===== src/rtl/cpu_pkg.sv =====
// Shared CPU definitions: opcode values, fetch FSM states and the
// instruction length type. Used by fetch, decode and execute.
// Optional feature macro: IFETCH_ILLEGAL_TRAP_EN adds the TRAP fetch state.
package cpu_pkg;

  localparam logic [7:0] OPC_NOP       = 8'h00;
  localparam logic [7:0] OPC_ADD       = 8'h01;
  localparam logic [7:0] OPC_SUB       = 8'h02;
  localparam logic [7:0] OPC_MOV_RR    = 8'h03;
  localparam logic [7:0] OPC_MOV_RADDR = 8'h04;
  localparam logic [7:0] OPC_MOV_ADDRR = 8'h05;
  localparam logic [7:0] OPC_MOV_IMMR  = 8'h06;
  localparam logic [7:0] OPC_JMP       = 8'h07;
  localparam logic [7:0] OPC_JB        = 8'h08;
  localparam logic [7:0] OPC_JNB       = 8'h09;
  localparam logic [7:0] OPC_JZ        = 8'h0C;
  localparam logic [7:0] OPC_JNZ       = 8'h0D;
  localparam logic [7:0] OPC_CPL       = 8'h0E;
  localparam logic [7:0] OPC_CLR       = 8'h12;
  localparam logic [7:0] OPC_RSHIFT    = 8'h13;
  localparam logic [7:0] OPC_LSHIFT    = 8'h14;

  // Byte count of an instruction, 1..3 (0 only while in reset)
  typedef logic [1:0] instr_len_t;

  typedef enum logic [2:0] {
    ST_OP,
    ST_B1,
    ST_B2,
    ST_HOLD
`ifdef IFETCH_ILLEGAL_TRAP_EN
    , ST_TRAP
`endif
  } fetch_state_t;

endpackage


===== src/rtl/op_len_decode.sv =====
// Combinational opcode classifier: instruction byte count and an
// illegal flag. Unknown opcodes are reported as illegal 1-byte ops.
module op_len_decode
  import cpu_pkg::*;
(
  input  logic [7:0]  i_opcode,
  output instr_len_t  o_len,
  output logic        o_illegal
);

  // Look up the length of the opcode, flag anything not in the table
  always_comb begin
    o_len     = 2'd1;
    o_illegal = 1'b0;
    case (i_opcode)
      OPC_NOP, OPC_CPL, OPC_CLR, OPC_RSHIFT, OPC_LSHIFT:
        o_len = 2'd1;
      OPC_ADD, OPC_SUB, OPC_MOV_RR, OPC_JMP:
        o_len = 2'd2;
      OPC_MOV_RADDR, OPC_MOV_ADDRR, OPC_MOV_IMMR,
      OPC_JB, OPC_JNB, OPC_JZ, OPC_JNZ:
        o_len = 2'd3;
      default: begin
        o_len     = 2'd1;
        o_illegal = 1'b1;
      end
    endcase
  end

endmodule


===== src/rtl/instruction_fetch.sv =====
// Instruction fetch unit: walks program memory one byte per cycle,
// assembles 1..3 byte instructions and presents them with a valid/ready
// handshake. A branch redirect discards any partial instruction.
// Optional feature macro: IFETCH_ILLEGAL_TRAP_EN -- after an illegal opcode
// is handed over, fetch parks in TRAP until reset.
module instruction_fetch
  import cpu_pkg::*;
#(
  parameter logic [7:0] RESET_PC = 8'h00
) (
  input  logic       clk,
  input  logic       rst,
  output logic [7:0] pm_addr,
  input  logic [7:0] pm_data,
  input  logic       branch_valid,
  input  logic [7:0] branch_target,
  output logic       instr_valid,
  input  logic       instr_ready,
  output logic [7:0] opcode,
  output logic [7:0] operand1,
  output logic [7:0] operand2,
  output logic [1:0] instr_len,
  output logic [7:0] instr_pc,
  output logic       illegal
);

  fetch_state_t r_state;
  fetch_state_t w_next_state;
  logic [7:0]   r_pc;
  logic [7:0]   w_next_pc;
  logic         w_branch_take;
  logic [7:0]   r_opcode;
  logic [7:0]   r_op1;
  logic [7:0]   r_op2;
  instr_len_t   r_len;
  logic [7:0]   r_instr_pc;
  logic         r_illegal;
  instr_len_t   w_dec_len;
  logic         w_dec_illegal;

  op_len_decode u_op_len_decode (
    .i_opcode  (pm_data),
    .o_len     (w_dec_len),
    .o_illegal (w_dec_illegal)
  );

  // Next state and next PC; a redirect wins over every other transition
  always_comb begin
    w_next_state = r_state;
    w_next_pc    = r_pc;
`ifdef IFETCH_ILLEGAL_TRAP_EN
    w_branch_take = branch_valid && (r_state != ST_TRAP);
`else
    w_branch_take = branch_valid;
`endif
    case (r_state)
      ST_OP: begin
        w_next_pc    = r_pc + 8'd1;
        w_next_state = (w_dec_len == 2'd1) ? ST_HOLD : ST_B1;
      end
      ST_B1: begin
        w_next_pc    = r_pc + 8'd1;
        w_next_state = (r_len == 2'd2) ? ST_HOLD : ST_B2;
      end
      ST_B2: begin
        w_next_pc    = r_pc + 8'd1;
        w_next_state = ST_HOLD;
      end
      ST_HOLD: begin
        if (instr_ready) begin
`ifdef IFETCH_ILLEGAL_TRAP_EN
          w_next_state = r_illegal ? ST_TRAP : ST_OP;
`else
          w_next_state = ST_OP;
`endif
        end
      end
`ifdef IFETCH_ILLEGAL_TRAP_EN
      ST_TRAP: begin
        w_next_state = ST_TRAP;
      end
`endif
      default: begin
        w_next_state = ST_OP;
      end
    endcase
    if (w_branch_take) begin
      w_next_state = ST_OP;
      w_next_pc    = branch_target;
    end
  end

  // State, PC and instruction byte capture; captures are skipped on redirect
  always_ff @(posedge clk) begin
    if (rst) begin
      r_state    <= ST_OP;
      r_pc       <= RESET_PC;
      r_opcode   <= 8'h00;
      r_op1      <= 8'h00;
      r_op2      <= 8'h00;
      r_len      <= 2'd0;
      r_instr_pc <= RESET_PC;
      r_illegal  <= 1'b0;
    end else begin
      r_state <= w_next_state;
      r_pc    <= w_next_pc;
      if (!w_branch_take) begin
        case (r_state)
          ST_OP: begin
            r_opcode   <= pm_data;
            r_op1      <= 8'h00;
            r_op2      <= 8'h00;
            r_len      <= w_dec_len;
            r_illegal  <= w_dec_illegal;
            r_instr_pc <= r_pc;
          end
          ST_B1: r_op1 <= pm_data;
          ST_B2: r_op2 <= pm_data;
          default: ;
        endcase
      end
    end
  end

  // Output view of the assembled instruction
  always_comb begin
    pm_addr     = r_pc;
    instr_valid = (r_state == ST_HOLD);
    opcode      = r_opcode;
    operand1    = r_op1;
    operand2    = r_op2;
    instr_len   = r_len;
    instr_pc    = r_instr_pc;
`ifdef IFETCH_ILLEGAL_TRAP_EN
    illegal     = r_illegal && ((r_state == ST_HOLD) || (r_state == ST_TRAP));
`else
    illegal     = r_illegal && (r_state == ST_HOLD);
`endif
  end

endmodule


===== config.mk =====
export PLATFORM = asap7
export DESIGN_NAME = instruction_fetch
export DESIGN_NICKNAME = d
export VERILOG_FILES = /design/src/rtl/cpu_pkg.sv /design/src/rtl/op_len_decode.sv /design/src/rtl/instruction_fetch.sv
export SDC_FILE = /design/constraint.sdc
export NUM_CORES = 1
export LEC_CHECK = 0
export ABC_AREA = 1
export BUFFER_PORTS_ARGS = -buffer_cell BUFx2_ASAP7_75t_R
export CAP_MARGIN = 20
export CELL_PAD_IN_SITES_DETAIL_PLACEMENT = 1
export CELL_PAD_IN_SITES_GLOBAL_PLACEMENT = 1
export CORE_UTILIZATION = 30
export CORNER = TC
export DETAILED_ROUTE_END_ITERATION = 16
export PLACE_DENSITY_LB_ADDON = 0.1
export SLEW_MARGIN = 20
export SYNTH_ARGS = -nofsm -noshare
export SYNTH_HDL_FRONTEND = slang
export SYNTH_SLANG_ARGS = --single-unit

===== constraint.sdc =====
# times in ps, capacitances in fF
create_clock -name clk -period 525 [get_ports clk]
set_input_delay 52.5 -clock clk [delete_from_list [all_inputs] [get_ports clk]]
set_output_delay 52.5 -clock clk [all_outputs]
set_load 2 [all_outputs]

== Word-level counts from Yosys, hierarchy flattened ==
Cells that the tools add are included.

* $add $sub $neg: 1
* Multiply operators: 0
* Div/mod/pow operators: 0
* $lt $le $gt $ge: 0
* Equality and inequality tests: 21
* Shift operators: 0
* Mux-type cells: 10
* Bitwise operators: 1
* Reductions and logical operators: 14

{| class="wikitable"
|+ Operators by type and width
! kind !! count
|-
| 8-bit by 4-bit == test with 1-bit output (second input constant) || 5
|-
| 8-bit by 3-bit == test with 1-bit output (second input constant) || 4
|-
| 8-bit case mux with 2 select lines || 2
|-
| 8-bit by 5-bit == test with 1-bit output (second input constant) || 3
|-
| 8-bit by 2-bit == test with 1-bit output (second input constant) || 2
|-
| 8-bit two-way mux || 2
|-
| 16-bit OR reduction || 1
|-
| 3-bit case mux with 4 select lines || 1
|-
| 8-bit by 1-bit adder with 8-bit output (second input constant) || 1
|-
| 8-bit by 1-bit == test with 1-bit output (second input constant) || 1
|-
| 8-bit logical NOT || 1
|-
| 7-bit OR reduction || 1
|-
| 3-bit by 2-bit == test with 1-bit output (second input constant) || 2
|-
| 2-bit AND reduction || 3
|-
| 2-bit nonzero test || 3
|-
| 2-bit case mux with 2 select lines || 1
|-
| 4-bit OR reduction || 1
|-
| 3-bit by 1-bit == test with 1-bit output (second input constant) || 1
|-
| 3-bit logical NOT || 1
|-
| 3-bit two-way mux || 1
|-
| 3-bit OR reduction || 1
|-
| 2-bit by 1-bit == test with 1-bit output (second input constant) || 1
|-
| 2-bit == test (second input constant) || 1
|-
| 1-bit two-way mux || 2
|-
| other kinds (5) || 5
|}

* Register bits after elaboration: 46
* Latch bits: 0
* Bits in writable memories: 0
* Bits in read-only memories: 0
* Bits of input ports: 20
* Output and inout bits: 44
* Word-level logic and storage cells: 55
* Memories kept: 0

== Longest topological paths before layout ==
* Word-level depth: 6
* Gate-level depth with buffers: 7

== By module ==
A second synthesis with hierarchy kept.

* Cells, all modules: 256
* Area total of the unflattened synthesis: 32.280 µm²

{| class="wikitable"
|+ By module, submodules not included
! module !! instances !! cells an instance !! area each (µm²) !! sequential area each (µm²)
|-
| instruction_fetch || 1 || 222 || 29.189 || 13.122
|-
| op_len_decode || 1 || 34 || 3.091 || 0.000
|}

== Worst setup path before layout ==
Ideal clock, no wire load.

* Path kind: register -> register
* Start point: register r_pc[2] (netlist: pm_addr[2])
* End point: register r_pc[6] (netlist: pm_addr[6])
* Library setup time: 20.9 ps
* Arrival: 197.2 ps
* Slack: 306.9 ps
* Cell stages (with the launch flop): 7
* Buffers on the path: 0
* Cell sequence: DFFHQNx1 NOR3x2 NAND3x2 NOR2x1 NAND2x1 XOR2x2 AOI21x1

* Longest elaborated chain between the ends: 3

{| class="wikitable"
|+ Ends and longest elaborated chain
! item !! RTL line !! RTL
|-
| start, declared || instruction_fetch.sv:29 || <nowiki>logic [7:0] r_pc;</nowiki>
|-
| start signal, assigned || instruction_fetch.sv:106 || <nowiki>r_pc <= w_next_pc;</nowiki>
|-
| 8-bit by 1-bit adder with 8-bit output || instruction_fetch.sv:58, instruction_fetch.sv:62, instruction_fetch.sv:66 ||
|-
| 8-bit two-way mux || n/a ||
|-
| 8-bit two-way mux || instruction_fetch.sv:87 || <nowiki>if (w_branch_take) begin</nowiki>
|}

Every way passes these cells. The select of a mux whose other input is x is not followed.
A chain may end at the register's enable or synchronous reset.

== Final worst setup path ==
* Start point: register r_state[1]
* End point: output port illegal

* Longest elaborated chain between the ends: 2

{| class="wikitable"
|+ Ends and longest elaborated chain
! item !! RTL line !! RTL
|-
| start, declared || instruction_fetch.sv:27 || <nowiki>fetch_state_t r_state;</nowiki>
|-
| start signal, assigned || instruction_fetch.sv:105 || <nowiki>r_state <= w_next_state;</nowiki>
|-
| 3-bit by 2-bit == test with 1-bit output || instruction_fetch.sv:137 || <nowiki>illegal = r_illegal && (r_state == ST_HOLD);</nowiki>
|-
| 1-bit logical AND || instruction_fetch.sv:137 ||
|-
| end, declared || instruction_fetch.sv:24 || <nowiki>output logic illegal</nowiki>
|}

Every way passes these cells.

==> qor.csv <==
metric,value,unit
status,finished clean,
die width,11.9,um
Tightest Hold Check Type,input pin to flop,
Synth async-reset ratio,0,%
CTS resizes,0,
synth-to-layout area growth,23.9,%
Cell Pwr Density,5810,nW/um^2
CP Cell Sequence,NOR2x2 > AND2x2 > BUFx2,
Die Ht,11.9,um
routing usage on M4,2.62,%
final worst path period share,54.3,%
R2R depth,6,
# port buffers,63,
clock skew,5.98,ps
"Reg clk slew, reported paths",44,ps
GPL Wtd Cong,0.527,
RSZ-0062 raised after global routing,false,
starting density of the core,30.6,%
Die Area,141,um^2
kind of critical path,flop to output pin,
DRT antenna net count,0,
total CTS buffers,5,
first-pass GRT wire length,1110,um
grt M2 use,14.8,%
dominant cell type by area after synthesis,DFFHQNx1,
largest family of logic cells by synthesized area,compound AO/OA/AOI/OAI gates,
CTS Sinks,45,
Avg WL per Cell,1.98,um
global-route usage over all layers,6.36,%
maximum vdd drop,1630,uV
grt M3 use,11.6,%
DR iter-0 viols,60,
ant diodes,0,
complex-gate fraction of the synthesized area,26.4,%
r2r endpoint,pm_addr[6],
Slowest cell on crit path,DFFHQNx1,
Netlist cell types,29,
"Max FO, Critical Path",7,
#FFs+latches synth,45,
Clock Tree Buf Depth,2,
placed cell area,35.2,um^2
simple-gate portion of the synthesized area,16.5,%
Synth area leaders,"DFFHQNx1 45%, AO32x1 12%, INVx1 8.4%",
# setup viols final,0,
Finished Cell Area,36.2,um^2
Top Usage Layer GRT,M2,
DRT Pass-1 Iters,2,
H-tree Lvls,2,
CTS Root Cell,BUFx2,
hold worst-path end,pm_addr[6],
worst endpoint required time,473,ps
area share of fa/ha/maj cells after synthesis,0,%
post-CTS setup buffer count,0,
Synth top area share,44.9,%
FILL cells,600,
Post-Syn Area,29.2,um^2
CTS tree,built,
XOR/XNOR Fraction of Synth Area,0.549,%
Worst R2R Start,pm_addr[2],
grt total ovfl,0,
Clock Latency Late Sink,57,ps
Final Hold Fails,0,
Max-Cap Viols,0,
worst reg2reg setup slack,291,ps
WHS Path Cells,3,
area of the core,95.5,um^2
Crit path arrival time,232,ps
Vias/cell,6.16,
Layout Nets,309,
Vias,2231,
synth warn,1,
highest cell delay on the worst timing path,86,ps
hold slack,9.32,ps
io pins,64,
final max-slew violation count,0,
post-route setup slack,240,ps
pre-CTS setup slack,242,ps
Fmax achieved,3510,MHz
most frequent cell after synthesis,INVx1,
min Tclk post-route,285,ps
vias in the first global route,2129,
relative slew slack,33.0,%
syn avg cell area,0.128,um^2
Hold Crit Start,branch_target[6],
row cnt,36,
type of element capturing the critical path,output pin,
Setup crit start kind,flop,
"top cells by count, synth","56 x INVx1, 45 x DFFHQNx1, 31 x AO32x1",
Worst-Margin Slew,214,ps
DRC Markers,0,
Post-synth top flop,DFFHQNx1,
"Net Count, Synth",248,
DP Wirelength,536,um
leakage,29.7,nW
largest net degree at the start of global routing,35,
crit path buf inv count,1,
Fin Setup TNS,0,ps
cts hold-fix bufs,0,
"wirelength, routed",716,um
"delay-heaviest family, CP",flip-flops,
share of cells above drive strength 1,33.1,%
cells after synthesis,228,
register area share after synthesis,44.9,%
[placed cells by master (no fill, tap or decap), types with 2 or more instances in the layout]
master and instances:
BUFx2 68, INVx1 56, DFFHQNx1 45, AO32x1 31
NOR2x1 18, AO21x1 11, OA21x2 8, NAND2x1 8
AOI21x1 6, AND2x2 5, AND3x1 5, INVx2 3
NOR2x2 3, AO22x1 3, OR3x1 2, OAI21x1 2
INVx3 2, AOI221x1 2
[power by group]
group	switching [mW]	internal (mW)
registers	0.00331	0.106
clock network	0.0343	0.0328
logic	0.0201	0.0135
total	0.0577	0.153
[stage by stage]
stage               total power [mW]  cells  utilization (%)
global placement               0.148    354             36.8
detailed placement             0.148    354             36.8
CTS                            0.213    362             37.9
global route                   0.217    362             37.9
floorplan                      0.138    228                -
finish                         0.210    362             37.9
[tightest hold or removal path, delay by kind of cell]
kind / cells / cell delay (ps)
buffers and inverters: 1 / 16
AO/OA/AOI/OAI: 2 / 20
[per-layer routing]
layer  share of wire, %  up-vias  wire length (um)
M7                    0        -                 0
M6                    0        0                 0
M5                  4.6        0                33
M4                  7.0       33                50
M3                   45      104               322
M2                   43     1207               310
M1                    -      887                 -
[how the worst max path moves through the flow]
stage               start            to  cells after the start
2_1_floorplan  pm_addr[2]    pm_addr[6]                      6
3_3_place_gp          rst  instr_len[1]                      4
3_5_place_dp          rst  instr_len[1]                      4
4_1_cts        r_state[1]       illegal                      3
5_1_grt        r_state[1]       illegal                      3
6_report       r_state[1]       illegal                      3
[registers in the layout, summed over array words and instances (netlist names)]
register and flops:
operand1 8, pm_addr 8, operand2 8, r_state 2
instr_len 2, instr_pc 8, r_illegal 1, opcode 8
[kinds of logic (layout without fill, tap and decap cells)]
family	count (synthesis)	after routing
AOI/OAI and AO/OA	67	67
and+or+nand+nor	46	46
xor gates and xnor gates	1	1
buffers and inverters	69	131
DFF	45	45
[final cells by class]
class | count | area [um^2] | share of cell area (%)
clock inverter | 1 | 0.0729 | 0.201
tap | 72 | 2.10 | 5.80
timing repair buffer | 63 | 4.59 | 12.7
multi-input combinational | 114 | 12.7 | 35.1
clock buffer | 7 | 0.919 | 2.54
sequential | 45 | 13.1 | 36.3
inverter | 60 | 2.70 | 7.45
Power figures use the tool's default switching activity.
